[src/rtl/if_id_queue_pkg.sv]
// Shared RV32 front-end defines and the IF->ID queue operation type.
// Macros are guarded so an existing shared defines file takes precedence.
`ifndef RV32_ADDR_WIDTH
`define RV32_ADDR_WIDTH 32
`endif
`ifndef RV32_INST_WIDTH
`define RV32_INST_WIDTH 32
`endif
`ifndef INST_NOP
`define INST_NOP 32'h0000_0013
`endif
`ifndef RST_INST_ADDR
`define RST_INST_ADDR 32'h8000_0000
`endif
`ifndef FLUSH_ENABLE
`define FLUSH_ENABLE 1'b1
`endif
`ifndef FLUSH_DISABLE
`define FLUSH_DISABLE 1'b0
`endif
`ifndef IF_ID_QUEUE_DEPTH
`define IF_ID_QUEUE_DEPTH 2
`endif

package if_id_queue_pkg;

    typedef enum logic [1:0] {
        Q_IDLE     = 2'b00,
        Q_POP      = 2'b01,
        Q_PUSH     = 2'b10,
        Q_PUSH_POP = 2'b11
    } q_op_e;

    function automatic q_op_e decode_op(input logic push, input logic pop);
        return q_op_e'({push, pop});
    endfunction

endpackage

[src/rtl/if_id_queue_mem.sv]
// DEPTH x WIDTH register array: one synchronous write port, one
// asynchronous read port, no reset on the storage.
module if_id_queue_mem #(
    parameter int unsigned DEPTH = 2,
    parameter int unsigned WIDTH = 64
) (
    input  logic                     clk,
    input  logic                     we,
    input  logic [$clog2(DEPTH)-1:0] waddr,
    input  logic [WIDTH-1:0]         wdata,
    input  logic [$clog2(DEPTH)-1:0] raddr,
    output logic [WIDTH-1:0]         rdata
);

    logic [WIDTH-1:0] mem [DEPTH];

    always_ff @(posedge clk) begin
        if (we) begin
            mem[waddr] <= wdata;
        end
    end

    assign rdata = mem[raddr];

endmodule

[src/rtl/if_id_queue.sv]
// IF->ID circular queue with valid/ready on both sides, flush and stall.
// Optional same-cycle bypass when empty: define IF_ID_QUEUE_BYPASS_EN.
module if_id_queue
    import if_id_queue_pkg::*;
#(
    parameter int unsigned               ADDR_WIDTH = `RV32_ADDR_WIDTH,
    parameter int unsigned               INST_WIDTH = `RV32_INST_WIDTH,
    parameter int unsigned               DEPTH      = `IF_ID_QUEUE_DEPTH,
    parameter logic [ADDR_WIDTH-1:0]     RST_ADDR   = `RST_INST_ADDR
) (
    input  logic                     clk,
    input  logic                     rst_n,
    input  logic                     pipeline_flush_i,
    input  logic                     in_valid_i,
    output logic                     in_ready_o,
    input  logic [ADDR_WIDTH-1:0]    inst_addr_i,
    input  logic [INST_WIDTH-1:0]    inst_i,
    output logic                     out_valid_o,
    input  logic                     out_ready_i,
    output logic [ADDR_WIDTH-1:0]    inst_addr_o,
    output logic [INST_WIDTH-1:0]    inst_o,
    output logic [$clog2(DEPTH):0]   count_o
);

    localparam int unsigned AW = $clog2(DEPTH);
    localparam int unsigned CW = AW + 1;
    localparam int unsigned EW = ADDR_WIDTH + INST_WIDTH;
    localparam logic [CW-1:0] FULL_CNT = CW'(DEPTH);

    logic [AW-1:0] wptr, rptr;
    logic [CW-1:0] count;
    logic          empty, full, bypass, push, pop;
    logic [EW-1:0] rd_data;
    q_op_e         op;

    assign empty = (count == '0);
    assign full  = (count == FULL_CNT);

`ifdef IF_ID_QUEUE_BYPASS_EN
    assign bypass = empty && in_valid_i && !pipeline_flush_i;
`else
    assign bypass = 1'b0;
`endif

    assign in_ready_o  = !full && !pipeline_flush_i;
    assign out_valid_o = (!empty && !pipeline_flush_i) || bypass;
    // A bypassed entry consumed in the same cycle never touches storage.
    assign push = in_valid_i && in_ready_o && !(bypass && out_ready_i);
    assign pop  = out_valid_o && out_ready_i && !empty;
    assign op   = decode_op(push, pop);

    always_comb begin
        inst_addr_o = RST_ADDR;
        inst_o      = INST_WIDTH'(`INST_NOP);
        if (bypass) begin
            inst_addr_o = inst_addr_i;
            inst_o      = inst_i;
        end else if (out_valid_o) begin
            inst_addr_o = rd_data[EW-1:INST_WIDTH];
            inst_o      = rd_data[INST_WIDTH-1:0];
        end
    end

    always_ff @(posedge clk or negedge rst_n) begin
        if (!rst_n) begin
            wptr  <= '0;
            rptr  <= '0;
            count <= '0;
        end else if (pipeline_flush_i) begin
            wptr  <= '0;
            rptr  <= '0;
            count <= '0;
        end else begin
            case (op)
                Q_PUSH: begin
                    wptr  <= wptr + AW'(1);
                    count <= count + CW'(1);
                end
                Q_POP: begin
                    rptr  <= rptr + AW'(1);
                    count <= count - CW'(1);
                end
                Q_PUSH_POP: begin
                    wptr <= wptr + AW'(1);
                    rptr <= rptr + AW'(1);
                end
                default: ;
            endcase
        end
    end

    assign count_o = count;

    if_id_queue_mem #(
        .DEPTH (DEPTH),
        .WIDTH (EW)
    ) u_mem (
        .clk   (clk),
        .we    (push),
        .waddr (wptr),
        .wdata ({inst_addr_i, inst_i}),
        .raddr (rptr),
        .rdata (rd_data)
    );

endmodule

[config.mk]
export PLATFORM = asap7
export DESIGN_NAME = if_id_queue
export DESIGN_NICKNAME = d
export VERILOG_FILES = /design/src/rtl/if_id_queue_pkg.sv /design/src/rtl/if_id_queue_mem.sv /design/src/rtl/if_id_queue.sv
export SDC_FILE = /design/constraint.sdc
export NUM_CORES = 1
export LEC_CHECK = 0
export BUFFER_PORTS_ARGS = -buffer_cell BUFx4_ASAP7_75t_R
export CORE_MARGIN = 1.5
export CORE_UTILIZATION = 51
export CORNER = BC
export DETAILED_ROUTE_END_ITERATION = 7
export PLACE_DENSITY = 0.78
export SETUP_SLACK_MARGIN = 5.0
export SKIP_LAST_GASP = 1
export SLEW_MARGIN = 15
export SYNTH_ARGS = -nofsm -noshare
export SYNTH_HDL_FRONTEND = slang
export SYNTH_SLANG_ARGS = --single-unit
[constraint.sdc]
# times in ps, capacitances in fF
create_clock -name clk -period 152 [get_ports clk]
set_input_delay 0 -clock clk [delete_from_list [all_inputs] [get_ports clk]]
set_output_delay 0 -clock clk [all_outputs]
set_load 2 [all_outputs]
==> reports/results.txt, run 1 <==
cts bufs inserted: 17
M4 Usage GRT: 3.62%
Syn Area/Cell: 0.134 µm²
cell count after synthesis: 676
setup violators final: 199
largest family of logic cells by synthesized area: compound AO/OA/AOI/OAI gates
share of layout cells above drive strength 1: 62.7%
Synth Cell Area: 90.5 µm²
first-pass GRT wire length: 3.90 mm
Final WS setup: -65.0 ps
Post-DRT Antenna Nets: 0
complex-gate fraction of the synthesized area: 31.7%
Startpoint Class: flip-flop
CP max FO: 7
Most Used Layer, Global Route: M3
failing checks: negative setup slack
M3 global-route usage: 24.2%
detailed-route wire length: 3.03 mm
Peak VDD IR: 11.5 mV
number of I/O port buffers: 136
worst endpoint data arrival time: 217 ps
CTS tree: done
vias: 8829
Clock Latency Late Sink: 62 ps
Rows: 48
max-slew violations: 0
post-synth cell types: 25
RSZ-0062 raised after global routing: true
Die Wd: 16.3 µm
Worst Setup End Kind: output port
Adder-Cell Fraction of Synth Area: 0%
Crit path required time: 152 ps
area grow syn2layout: 58.1%
Slew HR: 79.1%
Overflow after GRT: 0
n_diodes: 0
period utilisation layout: 143%
setup tns final: -8526 ps
largest net degree at the start of global routing: 38
Yosys top cell by area: DFFHQNx1
residual DRC count: 0
final core utilization: 83.1%
vias in the first global route: 7778
I/O pins: 137
Total GRT Usage: 11.4%
Layout Nets: 1212
die height: 16.3 µm
Tmin final: 217 ps
clk sinks: 132
Die ar.: 266 µm²
Layout Skew: 4.29 ps
Final Hold Vio Count: 0
PwrDens: 35600 nW/µm²
synth top area cells: DFFHQNx1 41%, AOI21x1 8.4%, OA211x2 8.1%, OA21x2 7.6%, NAND2x1 6.4%
sequential area share after synthesis: 42.9%
Tot Pwr: 5.09 mW
GR M2 Demand/Resource: 23.7%
Ys Warns: 1
status: finished with violations
CTS root buf: BUFx4
synthesized flop and latch total: 132
Final GP Congestion: 0.567
wire length per cell: 2.43 µm
CTS max path bufs: 2
core footprint: 172 µm²
top cell type's share of synthesized area: 41.2%
Via density: 7.06
Hold Slack: 4.57 ps
Worst-Margin Slew: 67.0 ps
CTS H-Tree Depth: 4
DR iter-0 viols: 174
Hold Crit Class: input port to flip-flop
xor and xnor area share after synthesis: 0%
dpl hpwl: 1.46 mm
Fmax achieved: 4610 MHz
simple-gate share of the synthesized area: 14.1%
Initial Util: 52.6%
Critical Setup Path Class: flip-flop to output port
LEAKAGE: 98.5 nW
DR pass1 iterations: 4
Worst-path clk slew: 12 ps
max_cap viols: 0
-- metal layers --
layer,routed length (µm),share of wire [%],vias up
M7,0,0,-
M6,0,0,0
M5,121,4.0,0
M4,363,12,117
M3,1630,54,770
M2,921,30,4705
M1,-,-,3237
-- power breakdown --
group	switching (mW)	total, mW	leakage, nW	internal, mW
Clock	0.518	1.42	4.73	0.903
Sequential	0.205	2.08	19.8	1.87
Combinational	0.677	1.59	74.0	0.912
-- synthesized netlist by cell type (all sizes together) --
master     count
NOR2           3
OR3           66
AO21          70
AND4           1
INV           70
AOI21         65
DFFHQN       128
OA211         63
TIEHI          1
DFFASRHQN      4
AND2           6
AND3           2
BUF           63
NAND2         66
AO211          1
OA21          67
-- worst paths after layout --
| kind | start | endpoint | slack [ps] | cells after the start |
|---|---|---|---|---|
| max | count_o[1]$_DFFE_PN0P_ | inst_o[7] | -65 | 5 |
| min | pipeline_flush_i | rptr$_DFFE_PN0P_ | 5 | 6 |
| max reg2reg | count_o[0]$_DFFE_PN0P_ | u_mem.mem[0][47]$_DFFE_PP_ | -45 | 9 |
| min reg2reg | u_mem.mem[1][28]$_DFFE_PP_ | u_mem.mem[1][28]$_DFFE_PP_ | 46 | 2 |
| max in group asynchronous | rst_n | wptr$_DFFE_PN0P_ | 128 | 7 |
| min in group asynchronous | rst_n | count_o[1]$_DFFE_PN0P_ | 6 | 7 |
-- worst max-delay path: stages (launching register included) --
cell,delay [ps]
DFFASRHQNx1,49
INVx3,9
OA21x2,30
BUFx6f,20
OA211x2,30
BUFx6f,14
-- stage by stage --
step / cell area (µm²) / instances / setup slack, ps
final: 143 / 1250 / -65.0
after global routing: 143 / 1250 / -70.9
after CTS: 131 / 1149 / -67.4
after detailed placement: 106 / 894 / -15.1
after global placement: 106 / 894 / -13.3
after floorplan: 91.4 / 679 / -22.8
-- logic make-up (layout without fill, tap and decap cells) --
kind of cell | Yosys count | after routing
buffers and inverters | 133 | 605
flip-flops | 132 | 132
AND/OR/NAND/NOR | 144 | 146
other | 1 | 4
AO/OA/AOI/OAI | 266 | 267
-- cells in the final DEF (no fill, tap or decap), types with 3 or more instances in the layout --
cell         Yosys  layout
BUFx2           35     277
DFFHQNx1       128     128
BUFx6f          13     113
BUFx4            0      70
OA21x2          67      68
INVx1           67      66
OR3x1           66      66
AOI21x1         65      65
OA211x2         63      63
NAND2x1         66      62
AO21x2          40      40
AO21x1          30      30
BUFx4f           8      24
BUFx3            1      17
BUFx10           0      16
BUFx12f          6      14
AND2x2           5       5
NAND2x2          0       4
DFFASRHQNx1      4       4
TIEHIx1          1       4
INVx3            2       3
AND2x4           1       3
-- final cells by class --
cell class                 instances  area (µm²)
timing repair buffer             505        50.8
multi-input combinational        413        42.1
sequential                       132        38.8
fill                             545        29.1
clock buffer                      29        5.10
inverter                          70        3.15
tap                               96        2.80
tie                                4       0.175
clock inverter                     1      0.0729
-- repair_timing --
action | 4_1_cts | 5_1_grt
setup endpoints to repair | 198 | 199
gates resized for setup | 101 | 147
pin swaps | 43 | 34
hold buffers | 192 | 80
hold endpoints to repair | 136 | 77
setup buffers | 14 | 10
cloned | 19 | 13
-- flip-flops by register name (all words and copies together), names as in the netlist --
register / count
u_mem.mem: 128
count_o: 2
rptr: 1
wptr: 1
Note: power is estimated with default switching activity, not from simulation.
==> run 2, diff against run 1 <==
Settings changed: ABC_AREA set to 1.
==> run 2 against run 1 <==
  * The run still ends with negative setup slack unresolved
  * Utilization rose by 2.2 points
  * First-iteration DRC count rose by 21%
  * Total power up 71%
  * Hold slack worse by 1.8 ps
  * Via count decreased by 6.4%
  * Clock-buffer cell count fell by 7
  * Register-to-register slack is essentially flat
  * Largest cell class is now multi-input combinational cells
  * Synthesized cell count rose by 7.8%
  * Non-clock buffer count shrank 3
  * Critical path type unchanged
  * Die area rose by 2.6%
==> reports/results.txt, run 2 <==
Layout Nets: 1273 (+5.0%)
Post-DRT Antenna Nets: 0 (unchanged)
register area: 38.8 µm² (unchanged)
number of I/O port buffers: 136 (unchanged)
Synth Cell Area: 93.3 µm² (+3.1%)
synthesized flop and latch total: 132 (unchanged)
CTS tree: done
largest register by flop count: u_mem.mem
Initial Util: 52.3% (-0.31 points)
area grow syn2layout: 63.1%
M3 routed WL: 1.45 mm (-11%)
setup violators final: 200 (+0.50%)
cell count after synthesis: 729 (+7.8%)
Cells after DPL: 967 (+8.2%)
most common cell after layout, fill and taps aside: BUFx2
residual DRC count: 0 (unchanged)
Crit path required time: 152 ps (about the same)
CP cell instances: BUFx3 -> AOI21x1 -> BUFx6f -> BUFx6f -> OAI21x1 -> INVx1 -> BUFx4
leading cell types in the layout, fill and taps excluded: 272 x BUFx2, 158 x NOR2x1, 128 x DFFHQNx1
Fmax achieved: 4300 MHz (-6.6%)
Layout Skew: 4.55 ps (+0.265 ps)
Worst Setup End Kind: output port
DR iter-0 viols: 210 (+21%)
Critical Setup Path Class: flip-flop to output port
CTS H-Tree Depth: 4 (unchanged)
Slew HR: 84.5% (+5.4 points)
Worst-path clk slew: 14 ps (+2 ps)
synth top area cells: DFFHQNx1 40%, NOR2x1 24%, OAI21x1 8.1%, AO21x1 6.9%, AO21x2 6.1%
Cell Area, Placed: 112 µm² (+5.5%)
final core utilization: 85.2% (+2.2 points)
RSZ-0062 raised after global routing: true
n_diodes: 0 (unchanged)
Die ar.: 273 µm² (+2.6%)
cts bufs inserted: 17 (unchanged)
Rows: 49 (+2.1%)
CP top delay family: buffers and inverters
detailed-route wire length: 2.65 mm (-13%)
vias: 8264 (-6.4%)
WL M4: 225 µm (-38%)
sequential power share: 37.7% (-3.1 points)
die height: 16.5 µm (+1.3%)
CTS root buf: BUFx4
Peak VDD IR: 16.9 mV (+47%)
Hold Slack: 2.74 ps (-1.83 ps)
critical path's largest stage delay: 53 ps (+5 ps)
number of fill cells: 571 (+4.8%)
predominant post-synthesis flop cell: DFFHQNx1
Final WS setup: -80.4 ps (-15.4 ps)
Total GRT Usage: 10.9% (-0.47 points)
Non-Filler Instances: 1315 (+5.2%)
share of layout cells above drive strength 1: 58.0% (-4.7 points)
Switch Pwr: 3.06 mW (+120%)
most common cell in the netlist: NOR2x1
Synth top cells by count: 261 x NOR2x1, 128 x DFFHQNx1, 74 x AO21x1, 68 x INVx1, 65 x OAI21x1
Int Power: 5.62 mW (+53%)
CP max FO: 7 (unchanged)
CP dominant cell by count: BUFx6f
Worst-Margin Slew: 49.7 ps (-17.3 ps)
Via density: 6.28 (-11%)
wire length per cell: 2.01 µm (-17%)
Final Hold Vio Count: 0 (unchanged)
Tmin final: 232 ps (+15.4 ps)
Startpoint Class: flip-flop
Finished Cell Area: 152 µm² (+6.4%)
worst path buffer plus inverter count: 5 (+2)
Comb power frac: 44.4% (+13 points)
setup tns final: -9678 ps (-1152 ps)
top cell type's share of synthesized area: 40.0% (-1.3 points)
Largest register FFs: 128 (unchanged)
Syn Area/Cell: 0.128 µm² (-4.4%)
max-slew violations: 0 (unchanged)
I/O pins: 137 (unchanged)
first-pass GRT wire length: 3.80 mm (-2.6%)
vias in the first global route: 7899 (+1.6%)
post-synth cell types: 23 (-8.0%)
failing checks: negative setup slack
LEAKAGE: 103 nW (+4.5%)
Clock Power Share: 18.0% (-9.9 points)
DR pass1 iterations: 4 (unchanged)
PwrDens: 57000 nW/µm² (+60%)
CP max stage cell: DFFASRHQNx1
Ys Warns: 1 (unchanged)
period utilisation layout: 153% (+10 points)
Final GP Congestion: 0.556 (-2.0%)
Multi-input gate area: 51.4 µm² (+22%)
asr flop ratio synth: 3.03% (unchanged)
Yosys top cell by area: DFFHQNx1
largest net degree at the start of global routing: 25 (-34%)
length of routed wiring on M2: 855 µm (-7.2%)
switching part of the total: 35.2% (+7.7 points)
status: finished with violations
CTS max path bufs: 2 (unchanged)
core footprint: 179 µm² (+3.7%)
Overflow after GRT: 0 (unchanged)
Die Wd: 16.5 µm (+1.3%)
sequential area share after synthesis: 41.6% (-1.3 points)
clk sinks: 132 (unchanged)
worst endpoint data arrival time: 232 ps (+15 ps)
dpl hpwl: 1.42 mm (-2.6%)
Hold Crit Class: input port to flip-flop
Clock Latency Late Sink: 62 ps (about the same)
max_cap viols: 0 (unchanged)
==> run 2: cell types whose count changed after synthesis, moves of 7 or more <==
cell	delta
BUFx6f	-10
BUFx2	-13
AOI21x1	-61
BUFx3	+12
AO21x1	+44
NAND2x1	-62
OAI21x1	+65
OA21x2	-67
BUFx4f	-7
NOR2x1	+259
AO21x2	+16
OA211x2	-63
OR3x1	-62
==> run 2: logic make-up after synthesis <==
family	count (synthesis)	share of synthesized area, %
buffers and inverters	120	10.2
AOI/OAI and AO/OA	199	21.7
xor gates and xnor gates	1	0.172
DFF	132	41.6
other	1	0.0469
and+or+nand+nor	276	26.3
==> run 2: power by group through the flow <==
stage	sequential [mW]	clock, mW	combinational, mW
6_report	3.27	1.56	3.85
5_1_grt	3.30	1.60	3.98
4_1_cts	3.20	1.55	3.56
3_5_place_dp	3.13	0	3.05
3_3_place_gp	3.11	0	3.01
2_1_floorplan	3.08	0	2.41
==> run 2: timing repair <==
action	in CTS	in global routing
endpoints found under the hold margin	136	56
setup buffers	15	11
pin swaps	7	5
hold buffers	208	62
cloned	21	5
endpoints found under the setup margin	199	200
gates resized for setup	151	78
==> run 2: through the flow <==
step / power [mW] / setup slack [ps]
global route: 8.89 / -91.1
finish: 8.68 / -80.4
CTS: 8.31 / -79.6
detailed placement: 6.18 / -29.0
floorplan: 5.48 / -33.1
global placement: 6.12 / -25.7
==> run 2: worst min-delay path, stage by stage <==
cell     delay (ps)
BUFx4            16
BUFx2            13
BUFx2            12
BUFx2            13
AOI21x1           7
AO21x1           14
==> run 2: layout make-up <==
type                    instances  area share (%)
multi-input cells             478            33.7
repair buffers                502            32.7
flip-flops and latches        132            25.5
clock buffers                  22            3.14
inverters                      69            2.10
well taps                      98            1.88
clock inverters                10           0.785
tie cells                       4           0.115
==> run 2: worst paths after layout <==
path                       slack, ps                       start                         end  cells past startpoint
setup / recovery                 -80      count_o[1]$_DFFE_PN0P_                  inst_o[16]                      7
hold / removal                     3            pipeline_flush_i            wptr$_DFFE_PN0P_                      6
setup reg to reg                 -44      count_o[1]$_DFFE_PN0P_  u_mem.mem[0][10]$_DFFE_PP_                      9
hold reg to reg                   50  u_mem.mem[1][52]$_DFFE_PP_  u_mem.mem[1][52]$_DFFE_PP_                      2
max in group asynchronous        128                       rst_n            wptr$_DFFE_PN0P_                      7
min in group asynchronous          5                       rst_n      count_o[0]$_DFFE_PN0P_                      7
==> run 2: metal layers <==
| layer | global-route usage, % | vias up | part of all wire, % |
|---|---|---|---|
| M1 | - | 3232 | - |
| M2 | 21.6 | 4429 | 32 |
| M3 | 24.3 | 494 | 55 |
| M4 | 3.37 | 109 | 8.5 |
| M5 | 3.26 | 0 | 4.6 |
| M6 | 0 | 0 | 0 |
| M7 | 0 | - | 0 |
==> run 3, diff against run 2 <==
Settings changed: ABC_AREA 1 to not set, BUFFER_PORTS_ARGS -buffer_cell BUFx4_ASAP7_75t_R to not set, CORE_UTILIZATION 51 to 55, DONT_BUFFER_PORTS set to 1, PLACE_DENSITY 0.78 to 0.76.
==> run 3 against run 2 <==
  * Final cell count down 8.9%
  * The flow finishes with violations (negative hold slack, negative setup slack)
  * Largest power group is now sequential cells
  * Setup slack improved by 7.1 ps
  * Die area shrank 8.3%
  * Sequential power decreased by 36%
  * Largest cell class is now non-clock buffers
  * Critical path depth down 4
  * Non-clock buffer count fell by 47
  * Global-route usage is 0.38 points higher
  * Clock-buffer cell count is 1 lower
  * Hold slack lost 28 ps
  * Critical path type unchanged
  * First-iteration DRC count is 32% higher
  * Clock power about the same
  * Flip-flop and latch count unchanged
==> reports/results.txt, run 3 (synthesis results as in run 1) <==
Switch Pwr: 1.48 mW (-51%)
max_cap viols: 0 (unchanged)
Finished Cell Area: 135 µm² (-11%)
Initial Util: 55.7% (+3.5 points)
Clock Latency Late Sink: 62 ps (about the same)
leading cell types in the layout, fill and taps excluded: 367 x BUFx2, 128 x DFFHQNx1, 67 x OA21x2, 67 x INVx1, 66 x OR3x1
LEAKAGE: 88.5 nW (-14%)
worst endpoint data arrival time: 225 ps (-7 ps)
failing checks: negative hold slack, negative setup slack
max-slew violations: 0 (unchanged)
Comb power frac: 28.8% (-16 points)
vias: 8565 (+3.6%)
number of I/O port buffers: 0 (-100%)
n_diodes: 0 (unchanged)
Hold Startpoint: in_valid_i
most common cell after layout, fill and taps aside: BUFx2
CTS root buf: BUFx4
Clock Power Share: 30.5% (+13 points)
Cell Area, Placed: 91.6 µm² (-18%)
DR pass1 iterations: 4 (unchanged)
RSZ-0062 raised after global routing: true
largest net degree at the start of global routing: 62 (+150%)
Slew HR: 65.4% (-19 points)
clk sinks: 132 (unchanged)
share of layout cells above drive strength 1: 61.1% (+3.1 points)
FF-to-FF Start: wptr$_DFFE_PN0P_
cts bufs inserted: 17 (unchanged)
core footprint: 162 µm² (-9.1%)
die height: 15.8 µm (-4.2%)
setup violators final: 197 (-1.5%)
area grow syn2layout: 49.5%
Post-DRT Antenna Nets: 0 (unchanged)
Worst Setup End Kind: output port
dpl hpwl: 1.33 mm (-6.3%)
final core utilization: 83.3% (-1.9 points)
vias in the first global route: 6963 (-12%)
Worst-path clk slew: 12 ps (-2 ps)
Peak VDD IR: 13.3 mV (-21%)
Fmax achieved: 4440 MHz (+3.1%)
Die Wd: 15.8 µm (-4.2%)
Overflow after GRT: 0 (unchanged)
detailed-route wire length: 2.92 mm (+10%)
first-pass GRT wire length: 3.58 mm (-5.7%)
period utilisation layout: 148% (-4.7 points)
Largest register FFs: 128 (unchanged)
Final GP Congestion: 0.573 (+3.1%)
Final Hold Vio Count: 17 (+17)
Layout Skew: 3.18 ps (-1.37 ps)
Die ar.: 250 µm² (-8.3%)
residual DRC count: 0 (unchanged)
Critical Setup Path Class: flip-flop to output port
Startpoint Class: flip-flop
Total GRT Usage: 11.3% (+0.38 points)
Setup crit start: rptr$_DFFE_PN0P_
Tmin final: 225 ps (-7.09 ps)
CP max FO: 61 (+54)
Via density: 7.15 (+14%)
Hold Crit Class: input port to flip-flop
status: finished with violations
Crit path required time: 152 ps (about the same)
switching part of the total: 29.1% (-6.1 points)
CTS H-Tree Depth: 4 (unchanged)
PwrDens: 37700 nW/µm² (-34%)
Layout Nets: 1160 (-8.9%)
Hold Slack: -25.3 ps (-28.1 ps)
Int Power: 3.61 mW (-36%)
wire length per cell: 2.43 µm (+21%)
CTS tree: done
I/O pins: 137 (unchanged)
Rows: 47 (-4.1%)
DR iter-0 viols: 278 (+32%)
CTS max path bufs: 2 (unchanged)
Worst-Margin Slew: 111 ps (+60.9 ps)
Final WS setup: -73.3 ps (+7.09 ps)
sequential power share: 40.8% (+3.1 points)
largest register by flop count: u_mem.mem
==> run 3: changes by cell type in the layout (fill, tap and decap cells not counted), sizes merged, moves of 62 or more <==
cell / change
OA21: +67
OR3: +62
NOR2: -262
OAI21: -65
OA211: +63
==> run 3: power by group through the flow <==
| stage | clock (mW) | sequential [mW] | combinational, mW |
|---|---|---|---|
| floorplan | 0 | 2.08 | 0.990 |
| global placement | 0 | 2.10 | 1.03 |
| detailed placement | 0 | 2.10 | 1.05 |
| CTS | 1.54 | 2.06 | 1.28 |
| global route | 1.60 | 2.09 | 1.52 |
| finish | 1.55 | 2.08 | 1.47 |
==> run 3: cell type report <==
cell class	count	area (µm²)
sequential	132	38.8
inverter	70	3.13
tap	94	2.74
clock buffer	21	4.71
fill	558	27.1
timing repair buffer	455	42.4
multi-input combinational	411	41.9
tie	4	0.175
clock inverter	11	1.41
==> run 3: path summary, 6_finish.rpt <==
path                                         endpoint  slack (ps)  cells after the start
hold reg to reg            u_mem.mem[1][16]$_DFFE_PP_          46                      2
hold / removal                 count_o[0]$_DFFE_PN0P_         -25                      4
min in group asynchronous      count_o[1]$_DFFE_PN0P_          12                      8
setup reg to reg           u_mem.mem[1][56]$_DFFE_PP_         -28                      4
setup / recovery                      inst_addr_o[21]         -73                      3
max in group asynchronous            wptr$_DFFE_PN0P_         122                      8
==> run 3: worst max-delay path, stage by stage (launching register included) <==
cell         delay [ps]
DFFASRHQNx1          53
BUFx24               28
NAND2x1              27
OA211x2              25
==> run 3: timing repair <==
action	in CTS	in global routing
setup buffers	21	4
pin swaps	29	14
endpoints found under the setup margin	195	198
hold endpoints to repair	136	132
hold buffers	166	201
resized for setup	116	21
cloned	28	3
==> run 3: per-stage QoR <==
step	setup TNS (ps)	instances	power (mW)	setup slack, ps
after floorplan	-2163	679	3.07	-22.8
after global placement	-1389	749	3.13	-11.1
after detailed placement	-1766	749	3.15	-13.8
after CTS	-6660	994	4.89	-69.3
after global routing	-8444	1198	5.21	-81.2
final	-7337	1198	5.10	-73.3
==> run 3: per-layer routing <==
metal / global-route usage, % / up-vias / routed length, µm
M1: - / 3132 / -
M2: 24.3 / 4576 / 894
M3: 23.2 / 712 / 1510
M4: 4.20 / 145 / 367
M5: 3.02 / 0 / 146
M6: 0 / 0 / 0
M7: 0 / - / 0
